This run uses the IHP SG13G2 PDK with a modified .lib file. The gates' delay, capacitance and power values were changed, so the results differ from those of the original IHP SG13G2. The other PDK files (.lef, .gds, wire RC) are unchanged.

==> config.mk <==
export PLATFORM = ihp-sg13g2
export DESIGN_NAME = seq_divider
export DESIGN_NICKNAME = d
export VERILOG_FILES = /design/src/rtl/seq_divider_pkg.sv /design/src/rtl/seq_divider_div_step.sv /design/src/rtl/seq_divider.sv
export SDC_FILE = /design/constraint.sdc
export NUM_CORES = 1
export LEC_CHECK = 0
export ABC_CLOCK_PERIOD_IN_PS = 1900
export BUFFER_PORTS_ARGS = -buffer_cell sg13g2_buf_2
export CAP_MARGIN = 20
export CORE_MARGIN = 20
export CORE_UTILIZATION = 38
export CTS_CLUSTER_SIZE = 5
export DETAILED_ROUTE_END_ITERATION = 10
export LIB_FILES = /design/modified/sg13g2_stdcell_typ_1p20V_25C.lib
export SLEW_MARGIN = 20
export SYNTH_ARGS = -nofsm -noshare
export SYNTH_HDL_FRONTEND = slang
export SYNTH_SLANG_ARGS = --single-unit
==> constraint.sdc <==
create_clock -name clk_i -period 1.9 [get_ports clk_i]
set_clock_uncertainty 0.2 [all_clocks]
set_input_delay 0.095 -clock clk_i [delete_from_list [all_inputs] [get_ports clk_i]]
set_output_delay 0.095 -clock clk_i [all_outputs]
set_load 0.1 [all_outputs]
==> src/rtl/seq_divider_pkg.sv <==
// Shared definitions for the sequential restoring divider: FSM encoding and counter sizing.
package seq_divider_pkg;

    localparam logic [1:0] ST_IDLE = 2'd0;
    localparam logic [1:0] ST_RUN  = 2'd1;
    localparam logic [1:0] ST_DONE = 2'd2;

    typedef enum logic [1:0] {
        StIdle = ST_IDLE,
        StRun  = ST_RUN,
        StDone = ST_DONE
    } state_e;

    // Counter must hold the iteration count 2*width itself.
    function automatic int unsigned cnt_width(input int unsigned width);
        return $clog2(2 * width + 1);
    endfunction

endpackage

==> src/rtl/seq_divider_div_step.sv <==
// One combinational restoring-division iteration: shift in the next dividend bit, trial-subtract.
module div_step #(
    parameter int unsigned WIDTH = 4
) (
    input  logic [WIDTH-1:0] r_i,
    input  logic             q_msb_i,
    input  logic [WIDTH-1:0] d_i,
    output logic [WIDTH-1:0] r_o,
    output logic             q_bit_o
);

    // T is the WIDTH+1-bit trial value; the kept remainder is always < D, so fits WIDTH bits.
    logic [WIDTH:0] t;

    always_comb begin
        t       = {r_i, q_msb_i};
        q_bit_o = (t >= {1'b0, d_i});
        r_o     = q_bit_o ? WIDTH'(t - {1'b0, d_i}) : t[WIDTH-1:0];
    end

endmodule

==> src/rtl/seq_divider.sv <==
// Multi-cycle unsigned restoring divider: 2*WIDTH-bit dividend by WIDTH-bit divisor.
module seq_divider
    import seq_divider_pkg::*;
#(
    parameter int unsigned WIDTH = 4
) (
    input  logic                 clk_i,
    input  logic                 rst_i,
    input  logic                 start_i,
    input  logic [2*WIDTH-1:0]   dividend_i,
    input  logic [WIDTH-1:0]     divisor_i,
    output logic                 busy_o,
    output logic                 done_o,
    output logic [2*WIDTH-1:0]   quotient_o,
    output logic [WIDTH-1:0]     remainder_o,
    output logic                 div_by_zero_o
);

    localparam int unsigned CntW = cnt_width(WIDTH);
    localparam logic [CntW-1:0] Iters = CntW'(2 * WIDTH);

    state_e               state_q, state_d;
    logic [CntW-1:0]      cnt_q, cnt_d;
    logic [2*WIDTH-1:0]   q_q, q_d;
    logic [WIDTH-1:0]     d_q, d_d;
    logic [WIDTH-1:0]     r_q, r_d;
    logic [2*WIDTH-1:0]   quot_q, quot_d;
    logic [WIDTH-1:0]     rem_q, rem_d;
    logic                 dbz_q, dbz_d;

    logic [WIDTH-1:0]     step_r;
    logic                 step_q_bit;

    div_step #(
        .WIDTH (WIDTH)
    ) u_div_step (
        .r_i     (r_q),
        .q_msb_i (q_q[2*WIDTH-1]),
        .d_i     (d_q),
        .r_o     (step_r),
        .q_bit_o (step_q_bit)
    );

    always_comb begin
        state_d = state_q;
        cnt_d   = cnt_q;
        q_d     = q_q;
        d_d     = d_q;
        r_d     = r_q;
        quot_d  = quot_q;
        rem_d   = rem_q;
        dbz_d   = dbz_q;
        unique case (state_q)
            StIdle: begin
                if (start_i) begin
                    q_d = dividend_i;
                    d_d = divisor_i;
                    r_d = '0;
                    if (divisor_i != '0) begin
                        cnt_d   = Iters;
                        state_d = StRun;
                    end else begin
                        quot_d  = '1;
                        rem_d   = dividend_i[WIDTH-1:0];
                        dbz_d   = 1'b1;
                        state_d = StDone;
                    end
                end
            end
            StRun: begin
                q_d   = {q_q[2*WIDTH-2:0], step_q_bit};
                r_d   = step_r;
                cnt_d = cnt_q - CntW'(1);
                if (cnt_q == CntW'(1)) begin
                    quot_d  = {q_q[2*WIDTH-2:0], step_q_bit};
                    rem_d   = step_r;
                    dbz_d   = 1'b0;
                    state_d = StDone;
                end
            end
            StDone: state_d = StIdle;
            default: state_d = StIdle;
        endcase
    end

    always_ff @(posedge clk_i) begin
        if (rst_i) begin
            state_q <= StIdle;
            cnt_q   <= '0;
            q_q     <= '0;
            d_q     <= '0;
            r_q     <= '0;
            quot_q  <= '0;
            rem_q   <= '0;
            dbz_q   <= 1'b0;
        end else begin
            state_q <= state_d;
            cnt_q   <= cnt_d;
            q_q     <= q_d;
            d_q     <= d_d;
            r_q     <= r_d;
            quot_q  <= quot_d;
            rem_q   <= rem_d;
            dbz_q   <= dbz_d;
        end
    end

    assign busy_o        = (state_q != StIdle);
    assign done_o        = (state_q == StDone);
    assign quotient_o    = quot_q;
    assign remainder_o   = rem_q;
    assign div_by_zero_o = dbz_q;

endmodule

==> ihp-sg13g2_excerpts/config.mk <==
# From ihp-sg13g2/config.mk (excerpt)
# The design's config.mk overrides what is set with ?=.
export DONT_USE_CELLS += \
sg13g2_lgcp_1 \
sg13g2_sighold \
sg13g2_slgcp_1 \
sg13g2_dfrbp_2
export CORE_MARGIN ?= 17.5
export PLACE_DENSITY ?= 0.65
export MIN_ROUTING_LAYER    ?= Metal2
export MAX_ROUTING_LAYER    ?= Metal5
==> ihp-sg13g2_excerpts/tech.lef <==
# From ihp-sg13g2/lef/sg13g2_tech.lef (excerpt)
LAYER Metal1
  TYPE ROUTING ;
  DIRECTION HORIZONTAL ;
  PITCH 0.42 ;
  WIDTH 0.16 ;
END Metal1
LAYER Metal2
  TYPE ROUTING ;
  DIRECTION VERTICAL ;
  PITCH 0.48 ;
  WIDTH 0.20 ;
END Metal2
LAYER Metal3
  TYPE ROUTING ;
  DIRECTION HORIZONTAL ;
  PITCH 0.42 ;
  WIDTH 0.20 ;
END Metal3
LAYER Metal4
  TYPE ROUTING ;
  DIRECTION VERTICAL ;
  PITCH 0.48 ;
  WIDTH 0.20 ;
END Metal4
LAYER Metal5
  TYPE ROUTING ;
  DIRECTION HORIZONTAL ;
  PITCH 0.42 ;
  WIDTH 0.20 ;
END Metal5
# From ihp-sg13g2/lef/sg13g2_stdcell.lef (excerpt)
SITE CoreSite
  CLASS CORE ;
  SIZE 0.48 BY 3.78 ;
END CoreSite
==> ihp-sg13g2_excerpts/setRC.tcl <==
# From ihp-sg13g2/setRC.tcl (excerpt)
# kohm/um and pF/um, for estimates until the routed wires are extracted.
set_layer_rc -layer Metal2 -resistance 2.53519E-03 -capacitance 1.69121E-04
set_layer_rc -layer Metal3 -resistance 1.54329E-03 -capacitance 1.82832E-04
set_layer_rc -layer Metal4 -resistance 6.31424E-04 -capacitance 1.66454E-04
set_layer_rc -layer Metal5 -resistance 6.84051E-04 -capacitance 8.57431E-05
set_wire_rc -signal -resistance 2.07259E-03 -capacitance 1.73072E-04
set_wire_rc -clock -resistance 2.48603E-03 -capacitance 1.44812E-04
==> ihp-sg13g2_excerpts/modified/cells.lib <==
/* modified .lib: these are not the original PDK's values */
/* An excerpt, not the whole library; the values are the modified ones that the flow read. It holds,
   for a selection of cell families, the type with the most instances after synthesis of the first
   run. Some cells of the worst setup path after layout of the first run are included. Delay tables
   are given for some arcs of that path, cut to the rows and columns near its slews and loads. Where
   several tables fit an arc's edges, the slowest sets its delay; tables that set no delay on this
   path are left out. The other tables are samples, cut to their first index points. Other cells,
   attributes and tables are omitted. */
/* /design/modified/sg13g2_stdcell_typ_1p20V_25C.lib (modified) */
library (sg13g2_stdcell_typ_1p20V_25C) {
  delay_model : table_lookup;
  capacitive_load_unit (1,pf);
  leakage_power_unit : "1pW";
  time_unit : "1ns";
  voltage_unit : "1V";
  input_threshold_pct_fall : 50;
  input_threshold_pct_rise : 50;
  nom_voltage : 1.2;
  output_threshold_pct_fall : 50;
  output_threshold_pct_rise : 50;
  slew_lower_threshold_pct_fall : 20;
  slew_lower_threshold_pct_rise : 20;
  slew_upper_threshold_pct_fall : 80;
  slew_upper_threshold_pct_rise : 80;
  power_lut_template (POWER_7x7ds1) {
    variable_1 : input_transition_time;
    variable_2 : total_output_net_capacitance;
  }
  lu_table_template (TIMING_DELAY_7x7ds1) {
    variable_1 : input_net_transition;
    variable_2 : total_output_net_capacitance;
  }
  power_lut_template (passive_POWER_7x1ds1) {
    variable_1 : input_transition_time;
  }
  cell (sg13g2_a21oi_1) {
    area : 9.072;
    cell_leakage_power : 321.68;
    pin (Y) {
      direction : "output";
      function : "!((A1*A2)+B1)";
      max_capacitance : 0.3;
      internal_power () {
        related_pin : "B1";
        rise_power (POWER_7x7ds1) {
          index_1 ("0.0186, 0.0966");
          index_2 ("0.001, 0.0234");
          values ( \
            "0.00266778, 0.00320006", \
            "0.00259707, 0.00290401" \
          );
        }
      }
    }
    pin (A1) {
      direction : "input";
      capacitance : 0.00289336;
    }
    pin (A2) {
      direction : "input";
      capacitance : 0.00292751;
    }
    pin (B1) {
      direction : "input";
      capacitance : 0.00276316;
    }
  }
  cell (sg13g2_a22oi_1) {
    area : 10.8486;
    pin (Y) {
      direction : "output";
      function : "!((A1*A2)+(B1*B2))";
      max_capacitance : 0.3;
      timing () {
        related_pin : "A2";
        timing_sense : negative_unate;
        timing_type : combinational;
        when : "(A1 * B1)";
        cell_rise (TIMING_DELAY_7x7ds1) {
          index_1 ("0.0186, 0.0966, 0.174");
          index_2 ("0.001, 0.0234");
          values ( \
            "0.0656888, 0.205622", \
            "0.0978378, 0.241768", \
            "0.117963, 0.27211" \
          );
        }
      }
    }
    pin (A1) {
      direction : "input";
      capacitance : 0.00297947;
    }
    pin (A2) {
      direction : "input";
      capacitance : 0.00297186;
    }
    pin (B1) {
      direction : "input";
      capacitance : 0.00291636;
    }
    pin (B2) {
      direction : "input";
      capacitance : 0.00289477;
    }
  }
  cell (sg13g2_and2_1) {
    area : 9.072;
    cell_leakage_power : 334.392;
    pin (X) {
      direction : "output";
      function : "(A*B)";
      max_capacitance : 0.3;
      timing () {
        related_pin : "A";
        timing_sense : positive_unate;
        timing_type : combinational;
        cell_rise (TIMING_DELAY_7x7ds1) {
          index_1 ("0.0186, 0.0966");
          index_2 ("0.001, 0.0234, 0.039");
          values ( \
            "0.0682864, 0.139134, 0.184149", \
            "0.101442, 0.173292, 0.218228" \
          );
        }
      }
    }
    pin (A) {
      direction : "input";
      capacitance : 0.00236458;
    }
    pin (B) {
      direction : "input";
      capacitance : 0.00235859;
    }
  }
  cell (sg13g2_buf_1) {
    area : 7.2576;
    cell_leakage_power : 202.983;
    pin (X) {
      direction : "output";
      function : "A";
      max_capacitance : 0.3;
      timing () {
        related_pin : "A";
        timing_sense : positive_unate;
        timing_type : combinational;
        cell_rise (TIMING_DELAY_7x7ds1) {
          index_1 ("0.0966, 0.174, 0.3294");
          index_2 ("0.001, 0.0234, 0.039");
          values ( \
            "0.108696, 0.195489, 0.252666", \
            "0.135962, 0.22372, 0.280789", \
            "0.174109, 0.265542, 0.322504" \
          );
        }
      }
    }
    pin (A) {
      direction : "input";
      capacitance : 0.002535;
    }
  }
  cell (sg13g2_dfrbpq_1) {
    area : 48.9888;
    cell_leakage_power : 1041.45;
    pin (Q) {
      direction : "output";
      function : "IQ";
      max_capacitance : 0.3;
      timing () {
        related_pin : "CLK";
        timing_sense : non_unate;
        timing_type : rising_edge;
        cell_rise (TIMING_DELAY_7x7ds1) {
          index_1 ("0.0186, 0.0966, 0.174");
          index_2 ("0.0234, 0.039");
          values ( \
            "0.325687, 0.389362", \
            "0.381762, 0.445607", \
            "0.419318, 0.483146" \
          );
        }
      }
    }
    pin (CLK) {
      direction : "input";
      capacitance : 0.00268659;
      internal_power () {
        rise_power (passive_POWER_7x1ds1) {
          index_1 ("0.0186, 0.0966, 0.174");
          values ( \
            "0.00872697, 0.0084218, 0.00844265" \
          );
        }
      }
    }
    pin (D) {
      direction : "input";
      capacitance : 0.00137703;
    }
    pin (RESET_B) {
      direction : "input";
      capacitance : 0.00493406;
    }
    ff (IQ,IQN) {
      clear : "RESET_B'";
      clocked_on : "CLK";
      next_state : "D";
    }
  }
  cell (sg13g2_inv_1) {
    area : 5.4432;
    cell_leakage_power : 91.3546;
    pin (Y) {
      direction : "output";
      function : "!(A)";
      max_capacitance : 0.3;
      timing () {
        related_pin : "A";
        timing_sense : negative_unate;
        timing_type : combinational;
        cell_rise (TIMING_DELAY_7x7ds1) {
          index_1 ("0.0186, 0.0966");
          index_2 ("0.001, 0.0234");
          values ( \
            "0.0183026, 0.0755582", \
            "0.0354517, 0.113367" \
          );
        }
      }
      internal_power () {
        related_pin : "A";
        rise_power (POWER_7x7ds1) {
          index_1 ("0.0186, 0.0966, 0.174");
          index_2 ("0.001, 0.0234, 0.039");
          values ( \
            "0.00112359, 0.00144487, 0.00144045", \
            "0.00112326, 0.00126603, 0.00132276", \
            "0.00125904, 0.00122481, 0.00125908" \
          );
        }
      }
    }
    pin (A) {
      direction : "input";
      capacitance : 0.00306817;
    }
  }
  cell (sg13g2_mux2_1) {
    area : 18.144;
    cell_leakage_power : 391.679;
    pin (X) {
      direction : "output";
      function : "(!S*A0)+(S*A1)";
      max_capacitance : 0.3;
      timing () {
        related_pin : "S";
        timing_sense : negative_unate;
        timing_type : combinational;
        when : "(A0 * !A1)";
        cell_fall (TIMING_DELAY_7x7ds1) {
          index_1 ("0.0186, 0.0966, 0.174, 0.3294");
          index_2 ("0.001, 0.0234, 0.039");
          values ( \
            "0.180189, 0.266089, 0.313054", \
            "0.22359, 0.309396, 0.35652", \
            "0.251246, 0.336899, 0.384216", \
            "0.290917, 0.376692, 0.423879" \
          );
        }
      }
    }
    pin (A0) {
      direction : "input";
      capacitance : 0.00286397;
    }
    pin (A1) {
      direction : "input";
      capacitance : 0.00297115;
    }
    pin (S) {
      direction : "input";
      capacitance : 0.00520182;
    }
  }
  cell (sg13g2_nand2_1) {
    area : 7.2576;
    cell_leakage_power : 176.303;
    pin (Y) {
      direction : "output";
      function : "!(A*B)";
      max_capacitance : 0.3;
      timing () {
        related_pin : "A";
        timing_sense : negative_unate;
        timing_type : combinational;
        cell_rise (TIMING_DELAY_7x7ds1) {
          index_1 ("0.0186, 0.0966, 0.174");
          index_2 ("0.001, 0.0234, 0.039");
          values ( \
            "0.0240811, 0.0920719, 0.137902", \
            "0.0463279, 0.137284, 0.184748", \
            "0.0574301, 0.173106, 0.22624" \
          );
        }
      }
    }
    pin (A) {
      direction : "input";
      capacitance : 0.00314566;
    }
    pin (B) {
      direction : "input";
      capacitance : 0.00324615;
    }
  }
  cell (sg13g2_nor2_1) {
    area : 7.2576;
    cell_leakage_power : 233.844;
    pin (Y) {
      direction : "output";
      function : "!(A+B)";
      max_capacitance : 0.3;
    }
    pin (A) {
      direction : "input";
      capacitance : 0.00422655;
    }
    pin (B) {
      direction : "input";
      capacitance : 0.00405749;
    }
  }
  cell (sg13g2_nor2b_1) {
    area : 9.072;
    pin (Y) {
      direction : "output";
      function : "!(A+!B_N)";
      max_capacitance : 0.3;
      timing () {
        related_pin : "A";
        timing_sense : negative_unate;
        timing_type : combinational;
        cell_fall (TIMING_DELAY_7x7ds1) {
          index_1 ("0.174, 0.3294");
          index_2 ("0.001, 0.0234");
          values ( \
            "0.0730049, 0.206561", \
            "0.0921375, 0.275436" \
          );
        }
      }
    }
    pin (A) {
      direction : "input";
      capacitance : 0.00406364;
    }
    pin (B_N) {
      direction : "input";
      capacitance : 0.00314964;
    }
  }
  cell (sg13g2_o21ai_1) {
    area : 9.072;
    cell_leakage_power : 238.083;
    pin (Y) {
      direction : "output";
      function : "!((A1+A2)*B1)";
      max_capacitance : 0.3;
      timing () {
        related_pin : "A1";
        timing_sense : negative_unate;
        timing_type : combinational;
        cell_rise (TIMING_DELAY_7x7ds1) {
          index_1 ("0.0966, 0.174");
          index_2 ("0.001, 0.0234, 0.039");
          values ( \
            "0.0982087, 0.263713, 0.374582", \
            "0.117301, 0.292278, 0.403553" \
          );
        }
      }
    }
    pin (A1) {
      direction : "input";
      capacitance : 0.0043493;
    }
    pin (A2) {
      direction : "input";
      capacitance : 0.00430937;
    }
    pin (B1) {
      direction : "input";
      capacitance : 0.00414042;
    }
  }
  cell (sg13g2_or2_1) {
    area : 9.072;
    cell_leakage_power : 206.811;
    pin (X) {
      direction : "output";
      function : "(A+B)";
      max_capacitance : 0.3;
      timing () {
        related_pin : "A";
        timing_sense : positive_unate;
        timing_type : combinational;
        cell_rise (TIMING_DELAY_7x7ds1) {
          index_1 ("0.0186, 0.0966, 0.174");
          index_2 ("0.001, 0.0234, 0.039");
          values ( \
            "0.047348, 0.102766, 0.13925", \
            "0.0785655, 0.134424, 0.170952", \
            "0.0986975, 0.155286, 0.19178" \
          );
        }
      }
    }
    pin (A) {
      direction : "input";
      capacitance : 0.00264156;
    }
    pin (B) {
      direction : "input";
      capacitance : 0.00245792;
    }
  }
  cell (sg13g2_tiehi) {
    area : 7.2576;
    cell_leakage_power : 80.1312;
    pin (L_HI) {
      direction : "output";
      function : "1";
    }
  }
  cell (sg13g2_xnor2_1) {
    area : 14.5152;
    cell_leakage_power : 356.424;
    pin (Y) {
      direction : "output";
      function : "!(A^B)";
      max_capacitance : 0.3;
      timing () {
        related_pin : "A";
        timing_sense : non_unate;
        timing_type : combinational;
        cell_rise (TIMING_DELAY_7x7ds1) {
          index_1 ("0.0186, 0.0966");
          index_2 ("0.001, 0.0234, 0.039");
          values ( \
            "0.0446048, 0.15286, 0.226605", \
            "0.067189, 0.179238, 0.253281" \
          );
        }
      }
    }
    pin (A) {
      direction : "input";
      capacitance : 0.00787051;
    }
    pin (B) {
      direction : "input";
      capacitance : 0.00712363;
    }
  }
}
# results with the modified .lib
# Use of the excerpt's cells after synthesis of the first run
# synth_cells_by_type
cell	n	total_area_um2
dfrbpq_1	35	1714.6
inv_1	28	152.4
a21oi_1	26	235.9
nand2_1	18	130.6
nor2_1	18	130.6
nor2b_1	12	108.9
o21ai_1	11	99.8
buf_1	8	58.1
mux2_1	7	127.0
or2_1	4	36.3
a22oi_1	3	32.5
xnor2_1	2	29.0
and2_1	1	9.1
tiehi	1	7.3
other types (13)	48	596.9
all cells	222	3469.0

# Worst setup path after layout of the first run, arc by arc
# With extracted wires. A load is pins plus wire; the timer also models wire resistance, so a delay can differ from the table's value at that load.
# layout_path_start
path_kind	register -> register
launch_clk_at_ns	0.3182
# layout_arcs
cell	arc	edges	input_wire_delay_ns	in_slew_ns	fanout	load_pF	cell_delay_ns
dfrbpq_1	CLK to Q	rise to rise	0.0000	0.0558	6	0.0325	0.3893
nor2b_1	A to Y	rise to fall	0.0004	0.2016	2	0.0110	0.1398
o21ai_1	A1 to Y	fall to rise	0.0000	0.0996	2	0.0112	0.1747
buf_1	A to X	rise to rise	0.0002	0.1515	3	0.0199	0.2017
mux2_1	S to X	rise to fall	0.0002	0.1178	1	0.0043	0.2439
a22oi_1	A2 to Y	fall to rise	0.0000	0.0508	2	0.0158	0.1722
o21ai_1	A1 to Y	rise to fall	0.0002	0.1778	1	0.0035	0.1066
# layout_path_end
arrival_time_ns	1.7475
t_required_ns	1.8448
slack_ns	0.0974

# results with the modified .lib
==> impl_metrics.yaml, run 1 <==
sta:
  hold_viol: 0
  tightest_slew_ps: 337.1
  min_period_over_period_pct: 94.87
  setup_slack_ps: 97.39
  final.setup.tns_ps: 0
  drv_fanout: 0
  finalSetupViolCount: 0
  period_needed_ps: 1803
  clock.fmax_mhz: 554.8
  rsz0062_at_grt: "false"
  slew_viol_final: 0
  relSlewSlack_pct: 86.56
pwr:
  p_leak_nw: 421.1
  power_per_cell_area_nw_per_um2: 327.6
  irDropWorstVdd_mv: 3.834
route:
  first_pass_iters: 4
  route.detailed.drc: 0
  routedWlPerCell_um: 21.21
  wl_um: 6998
  drtIter0Drc: 97
  vias: 1800
  viasPerCell: 5.455
  ant_nets: 0
synth:
  synth_seq_area_share_pct: 49.43
  yosysUniqueCellTypes: 27
  ys.warnings.count: 1
  syn-cell-area_um2: 3469
  ys_ff_latch: 35
  syn_area_per_cell_um2: 15.63
  netlist_instances: 222
clock_network:
  cts_buffers: 9
  clock_latency_ps: 320
  cts.sinks: 35
  cts_tree: "done"
  cts.htree.levels: 3
  cts.clk_slew.worst_paths_ps: 60
  cts_setup_buffers: 0
  clock_path_buffers: 2
  cts_root_buffer: "buf_4"
floorplan:
  dieArea_um2: 18370
  io_pins: 30
  die_w_um: 135.5
  tapcell.inserted: 0
  fp-row-count: 24
  core_um2: 8622
  dieHeight_um: 135.5
  initial_core_util_pct: 40.24
placed_design:
  place_congestion: 0.4951
  post-dp-hpwl_um: 5290
  dp_slack_ps: 97.43
  port_buffers: 29
critical_path:
  cp_data_arrival_time_ps: 1750
  worstSetupPathType: "register to register"
  worst_setup_path_start_kind: "register"
  worstSetupEndpointType: "register"
  path_max_fanout: 6
  required_ps: 1840
final_layout:
  drive_gt1_share_pct: 16.97
  final_cell_mix: "buf_2 (38), dfrbpq_1 (35), tiehi (35)"
  n_antenna_cell: 0
  area_growth_pct: 30.65
  nets: 342
  final_common_cell: "buf_2"
global_routing:
  grt_pass1_vias: 1912
  antenna_found_initial: 0
  grt_first_pass_wirelength_um: 11290
  grt_max_degree: 9
  grtUsageTotal_pct: 5.616
  grt-ovfl-total: 0
status:
  status: "finished, final reports clean"
flow_run:
  drv_cap: 0
hold_path:
  hp-class: "register to register"
layer usage:
metal	GRT usage, %	vias up	wire [um]
Metal1	-	968	-
Metal2	14.87	800	3775
Metal3	8.355	32	3054
Metal4	0.05207	0	168
Metal5	0	-	0
path summary, 6_finish.rpt:
path                              start                         end  slack (ps)  depth (start not counted)
max                 d_q[1]$_SDFFE_PP0P_         r_q[2]$_SDFFE_PP0P_         100                          6
min          quotient_o[2]$_SDFFE_PP0P_  quotient_o[2]$_SDFFE_PP0P_         220                          2
max reg2reg         d_q[1]$_SDFFE_PP0P_         r_q[2]$_SDFFE_PP0P_         100                          6
min reg2reg  quotient_o[2]$_SDFFE_PP0P_  quotient_o[2]$_SDFFE_PP0P_         220                          2
registers in the layout, summed over array words and instances, names as in the netlist:
signal and count:
q_q 8, quotient_o 8, cnt_q 4, d_q 4, r_q 4, remainder_o 4
state_q 2, div_by_zero_o 1
critical path, stage by stage, from the launching register on:
cell and delay, ps:
dfrbpq_1 390, nor2b_1 140, o21ai_1 170, buf_1 200, mux2_1 240, a22oi_1 170
o21ai_1 110
timing repair:
item                                   4_1_cts  5_1_grt
hold buffers                                14        0
setup endpoints to repair                    0        3
endpoints found under the hold margin       22        0
resized for setup                            0        6
kinds of logic after synthesis:
family                 count (synthesis)  share of synthesized area, %
other                                  1                        0.2092
XOR/XNOR                               2                        0.8368
buffers and inverters                 38                         7.166
AO/OA/AOI/OAI                         56                         17.31
multiplexers                           7                         3.661
flip-flops                            35                         49.43
AND/OR/NAND/NOR                       83                         21.39
power breakdown:
group          internal (mW)  switching, mW
logic                 0.0936          0.169
clock network          0.182          0.187
registers              0.829         0.0245
per-stage QoR:
stage	util, %	cells	instance area, um2	hold WS [ps]	power, mW
detailed placement	47.58	302	4102	175.1	1.108
global placement	47.58	302	4102	173.5	1.106
finish	52.57	330	4532	222.6	1.485
global route	52.57	330	4532	249.7	1.556
CTS	52.27	330	4507	228.3	1.492
floorplan	-	256	3720	58.15	1.043
cell usage after synthesis:
library cell | instances | area (um2)
nand2b_2 | 1 | 14.52
nand2_1 | 18 | 130.6
nand3_1 | 1 | 9.072
a221oi_1 | 15 | 217.7
nand3b_1 | 4 | 50.80
nand2b_1 | 8 | 72.58
tiehi | 1 | 7.258
o21ai_1 | 11 | 99.79
dfrbpq_1 | 35 | 1715
buf_4 | 1 | 14.52
buf_1 | 8 | 58.06
or3_1 | 2 | 25.40
nor4_2 | 1 | 21.77
a21oi_1 | 26 | 235.9
nor2_1 | 18 | 130.6
xnor2_1 | 2 | 29.03
nor4_1 | 5 | 54.43
nor3_1 | 7 | 63.50
mux2_1 | 7 | 127.0
or2_1 | 4 | 36.29
a22oi_1 | 3 | 32.55
a21oi_2 | 1 | 14.52
nor2b_1 | 12 | 108.9
and2_1 | 1 | 9.072
buf_8 | 1 | 23.59
or4_1 | 1 | 14.52
inv_1 | 28 | 152.4
area by class of cell:
cell class                      count  area, um2
Clock buffer                       14      176.0
Fill cell                         500       4090
Multi-Input combinational cell    148       1524
Tie cell                           35      254.0
Sequential cell                    35       1715
Timing Repair Buffer               70      711.2
Inverter                           28      152.4
Note: power is estimated with default switching activity, not from simulation.
==> inputs of run 2 (changes only) <==
--- a/config.mk
+++ b/config.mk
@@ -9,10 +9,12 @@
 export BUFFER_PORTS_ARGS = -buffer_cell sg13g2_buf_2
 export CAP_MARGIN = 20
 export CORE_MARGIN = 20
-export CORE_UTILIZATION = 38
+export CORE_UTILIZATION = 51
+export CTS_CLUSTER_DIAMETER = 60
 export CTS_CLUSTER_SIZE = 5
 export DETAILED_ROUTE_END_ITERATION = 10
 export LIB_FILES = /design/modified/sg13g2_stdcell_typ_1p20V_25C.lib
+export PLACE_DENSITY = 0.77
 export SLEW_MARGIN = 20
 export SYNTH_ARGS = -nofsm -noshare
 export SYNTH_HDL_FRONTEND = slang
# results with the modified .lib
==> run 2 against run 1 <==
Compared with the run above:
- critical path depth increased by 1
- combinational power decreased by 2%
- non-clock buffer count increased by 2
==> impl_metrics.yaml, run 2 (synthesized netlist as in run 1, its figures left out) <==
sta:
  slew_viol_final: 0
  period_needed_ps: 1792
  finalSetupViolCount: 0
  hold_viol: 0
  setup_slack_ps: 108.2
  tightest_slew_ps: 287.2
  drv_fanout: 0
  holdWs_ps: 216.7
  final.setup.tns_ps: 0
  clock.fmax_mhz: 558.1
  relSlewSlack_pct: 88.54
  min_period_over_period_pct: 94.30
final_layout:
  regArea_um2: 1715
  multi_input_area_um2: 1513
  final_cell_mix: "buf_2 (38), dfrbpq_1 (35), tiehi (35)"
  num-fill-cells: 323
  fin_area_um2: 4536
  final_common_cell: "buf_2"
  area_growth_pct: 30.75
  n_antenna_cell: 0
  nets: 344
  drive_gt1_share_pct: 16.57
pwr:
  power_switching_share_pct: 24.96
  p_seq_share_pct: 58.0
  switching_power_mw: 0.3671
  power_frac_clock_pct: 24.5
  p_total_mw: 1.470
  irDropWorstVdd_mv: 2.444
  combPwrFrac_pct: 17.6
  p_leak_nw: 244.0
  power_per_cell_area_nw_per_um2: 324.2
  p_int_mw: 1.103
route:
  top_layer: "Metal5"
  viasPerCell: 5.404
  ant_nets: 0
  wl_um: 6614
  vias: 1794
  drtIter0Drc: 144
  route.detailed.drc: 0
  metal2Wirelength_um: 3737
  routedWlPerCell_um: 19.92
  first_pass_iters: 4
  dr_wl_metal3_um: 2552
  wl_metal4_um: 318
floorplan:
  fp-row-count: 21
  tapcell.inserted: 0
  io_pins: 30
  dieArea_um2: 15000
  dieHeight_um: 122.5
  core_um2: 6516
  die_w_um: 122.5
  initial_core_util_pct: 53.24
critical_path:
  r2r_cells: 7
  cp_data_arrival_time_ps: 1710
  cp-startpoint: "state_q[0]$_SDFFE_PP0P_"
  reg2reg_setup_slack_ps: 110
  worstSetupPathType: "register to register"
  worstSetupEndpointType: "register"
  r2r-start: "state_q[0]$_SDFFE_PP0P_"
  worst_setup_path_start_kind: "register"
  path_max_fanout: 6
  endpoint: "quotient_o[0]$_SDFFE_PP0P_"
  required_ps: 1820
  r2r_end: "quotient_o[0]$_SDFFE_PP0P_"
placed_design:
  dp_slack_ps: 129.3
  dpl_cell_area_um2: 4121
  place_congestion: 0.4925
  post-dp-hpwl_um: 5026
  port_buffers: 29
clock_network:
  cts_buffers: 9
  cts.sinks: 35
  cts_tree: "done"
  clock_latency_ps: 310
  cts.htree.levels: 3
  cts_setup_buffers: 0
  clock_path_buffers: 2
  cts_root_buffer: "buf_4"
  cts.clk_slew.worst_paths_ps: 50
hold_path:
  hp-class: "register to register"
global_routing:
  grt-ovfl-total: 0
  grt_first_pass_wirelength_um: 10970
  grt_max_degree: 9
  grtUsageTotal_pct: 6.404
  antenna_found_initial: 0
  grt_pass1_vias: 1838
flow_run:
  drv_cap: 0
status:
  status: "finished, final reports clean"
run 2: power by group through the flow:
| stage | Sequential (mW) | Combinational (mW) | Clock (mW) |
|---|---|---|---|
| after CTS | 0.852 | 0.256 | 0.370 |
| after global routing | 0.855 | 0.284 | 0.404 |
| final | 0.852 | 0.258 | 0.360 |
| after global placement | 0.863 | 0.237 | 0 |
| after detailed placement | 0.864 | 0.240 | 0 |
| after floorplan | 0.901 | 0.142 | 0 |
run 2: cell type report:
type                    instances  share of cell area, %
clock buffers                  14                  3.880
inverters                      28                  3.360
tie cells                      35                  5.600
multi-input cells             148                  33.36
repair buffers                 72                  16.00
flip-flops and latches         35                  37.80
run 2: worst max-delay path: stages (launching register included):
cell and delay [ps]:
dfrbpq_1 370, buf_1 200, or2_1 110, nor2_2 60, a21oi_2 200, buf_2 220
nor2b_1 180, nor3_1 70
run 2: how the worst min path moves through the flow:
stage,start,to,cells after the start
2_1_floorplan,divisor_i[2],d_q[2]$_SDFFE_PP0P_,2
3_3_place_gp,divisor_i[2],d_q[2]$_SDFFE_PP0P_,3
3_5_place_dp,divisor_i[2],d_q[2]$_SDFFE_PP0P_,3
4_1_cts,quotient_o[1]$_SDFFE_PP0P_,quotient_o[1]$_SDFFE_PP0P_,2
5_1_grt,quotient_o[4]$_SDFFE_PP0P_,quotient_o[4]$_SDFFE_PP0P_,2
6_report,quotient_o[1]$_SDFFE_PP0P_,quotient_o[1]$_SDFFE_PP0P_,2
run 2: timing repair:
item                                    4_1_cts  5_1_grt
hold buffers                                 14        0
endpoints found under the setup margin        0        7
gates resized for setup                       0        3
endpoints found under the hold margin        20        0
run 2: routing by layer:
metal   global-route usage (%)  vias up
Metal1                       -      976
Metal2                   17.55      771
Metal3                   9.009       45
Metal4                  0.2174        2
Metal5                       0        -
run 2: stage by stage:
step           utilization (%)  std cells
2_1_floorplan                -        256
3_3_place_gp             63.24        304
3_5_place_dp             63.24        304
4_1_cts                  69.45        332
5_1_grt                  69.62        332
6_report                 69.62        332
==> inputs of run 3 (changes only) <==
--- a/config.mk
+++ b/config.mk
@@ -13,8 +13,10 @@
 export CTS_CLUSTER_DIAMETER = 60
 export CTS_CLUSTER_SIZE = 5
 export DETAILED_ROUTE_END_ITERATION = 10
+export GPL_ROUTABILITY_DRIVEN = 0
 export LIB_FILES = /design/modified/sg13g2_stdcell_typ_1p20V_25C.lib
 export PLACE_DENSITY = 0.77
+export RECOVER_POWER = 50
 export SLEW_MARGIN = 20
 export SYNTH_ARGS = -nofsm -noshare
 export SYNTH_HDL_FRONTEND = slang
# results with the modified .lib
==> run 3 against run 2 <==
Compared with the run above:
- first-iteration DRC count fell by 4.9%
- register-to-register slack barely moved
- core utilization fell by 0.50 points
- hold slack got worse by 2.3 ps
- clock power barely moved
- non-clock buffer count did not move
- power fell by 0.34%
- die area did not move
- cell count did not move
- critical endpoint unchanged
==> impl_metrics.yaml, run 3 (synthesized netlist as in run 1, its figures left out) <==
floorplan:
  fp-row-count: 21
  initial_core_util_pct: 53.24
  die_w_um: 122.5
  core_um2: 6516
  dieArea_um2: 15000
  tapcell.inserted: 0
  io_pins: 30
  dieHeight_um: 122.5
final_layout:
  drive_gt1_share_pct: 11.45
  n_antenna_cell: 0
  area_growth_pct: 29.81
  final_cells: 332
  final_cell_mix: "buf_1 (40), dfrbpq_1 (35), tiehi (35)"
  final_common_cell: "buf_1"
  nets: 344
route:
  routedWlPerCell_um: 19.96
  dr_wl_metal3_um: 2544
  vias: 1794
  first_pass_iters: 4
  viasPerCell: 5.404
  route.detailed.drc: 0
  ant_nets: 0
  metal2Wirelength_um: 3661
  drtIter0Drc: 137
  wl_metal4_um: 350
  wl_um: 6628
pwr:
  p_leak_nw: 241.8
  p_int_mw: 1.100
  p_total_mw: 1.466
  combPwrFrac_pct: 17.4
  power_switching_share_pct: 24.92
  switching_power_mw: 0.3652
  power_frac_clock_pct: 24.5
  p_seq_share_pct: 58.1
  power_per_cell_area_nw_per_um2: 325.4
  irDropWorstVdd_mv: 2.467
flow_run:
  drv_cap: 0
clock_network:
  cts_root_buffer: "buf_4"
  cts.sinks: 35
  cts.clk_slew.worst_paths_ps: 50
  cts_tree: "done"
  clock_path_buffers: 2
  clock_latency_ps: 310
  cts.htree.levels: 3
  cts_buffers: 9
  cts_setup_buffers: 0
hold_path:
  hp-class: "register to register"
sta:
  min_period_over_period_pct: 94.52
  drv_fanout: 0
  tightest_slew_ps: 563.4
  clock.fmax_mhz: 556.8
  period_needed_ps: 1796
  slew_viol_final: 0
  hold_viol: 0
  relSlewSlack_pct: 77.53
  finalSetupViolCount: 0
placed_design:
  post-dp-hpwl_um: 5026
  port_buffers: 29
  dp.cells: 304
critical_path:
  path_max_fanout: 6
  worst_setup_path_start_kind: "register"
  worstSetupPathType: "register to register"
  required_ps: 1800
  cp_data_arrival_time_ps: 1700
  worstSetupEndpointType: "register"
status:
  status: "finished, final reports clean"
global_routing:
  grt-ovfl-total: 0
  antenna_found_initial: 0
  grt_max_degree: 9
  grtUsageTotal_pct: 6.404
  grt_first_pass_wirelength_um: 10970
  grt_pass1_vias: 1838
run 3: cell count changes in the layout (fill, tap and decap cells not counted):
cell and change:
buf_1 +16, buf_2 -16, nor2_1 +1, nor2_2 -1
run 3: worst max-delay path, cell delays in order, from the launching register on:
cell and delay [ps]:
dfrbpq_1 340, buf_1 180, or2_1 110, nor2_1 130
a21oi_2 190, buf_2 210, nor2b_1 130, nor3_1 100
run 3: metrics by stage:
stage / worst slack [ps] / hold slack [ps] / area (um2) / utilization (%) / TNS (ps)
6_report: 104.1 / 214.4 / 4503 / 69.12 / 0
5_1_grt: -4.112 / 252.6 / 4503 / 69.12 / -4.112
4_1_cts: 92.45 / 222.6 / 4525 / 69.45 / 0
3_5_place_dp: 129.3 / 174.2 / 4121 / 63.24 / 0
3_3_place_gp: 153.9 / 171.4 / 4121 / 63.24 / 0
2_1_floorplan: 15.37 / 58.15 / 3720 / - / 0
run 3: cell type report:
cell class              count  area [um2]
tie cells                  35       254.0
flip-flops and latches     35        1715
clock buffers              14       176.0
fillers                   334        2012
inverters                  28       152.4
repair buffers             72       696.7
multi-input cells         148        1510
run 3: metal layers:
layer	vias up	part of all wire (%)	global-route usage, %
Metal1	973	-	-
Metal2	771	55	17.55
Metal3	46	38	9.009
Metal4	4	5.3	0.2174
Metal5	-	1.1	0
run 3: power groups by stage:
stage	clock (mW)	combinational (mW)	sequential [mW]
6_report	0.359	0.254	0.852
5_1_grt	0.404	0.280	0.855
4_1_cts	0.370	0.256	0.852
3_5_place_dp	0	0.240	0.864
3_3_place_gp	0	0.237	0.863
2_1_floorplan	0	0.142	0.901
run 3: what timing repair did:
item                                    4_1_cts  5_1_grt
gates resized for setup                       0        3
endpoints found under the setup margin        0        7
hold endpoints to repair                     20        0
hold buffers                                 14        0
run 3: final timing paths:
kind                                 to  cells after the start                  startpoint  slack (ps)
min          quotient_o[1]$_SDFFE_PP0P_                      2  quotient_o[1]$_SDFFE_PP0P_         210
max          quotient_o[0]$_SDFFE_PP0P_                      7     state_q[0]$_SDFFE_PP0P_         100
min reg2reg  quotient_o[1]$_SDFFE_PP0P_                      2  quotient_o[1]$_SDFFE_PP0P_         210
max reg2reg  quotient_o[0]$_SDFFE_PP0P_                      7     state_q[0]$_SDFFE_PP0P_         100
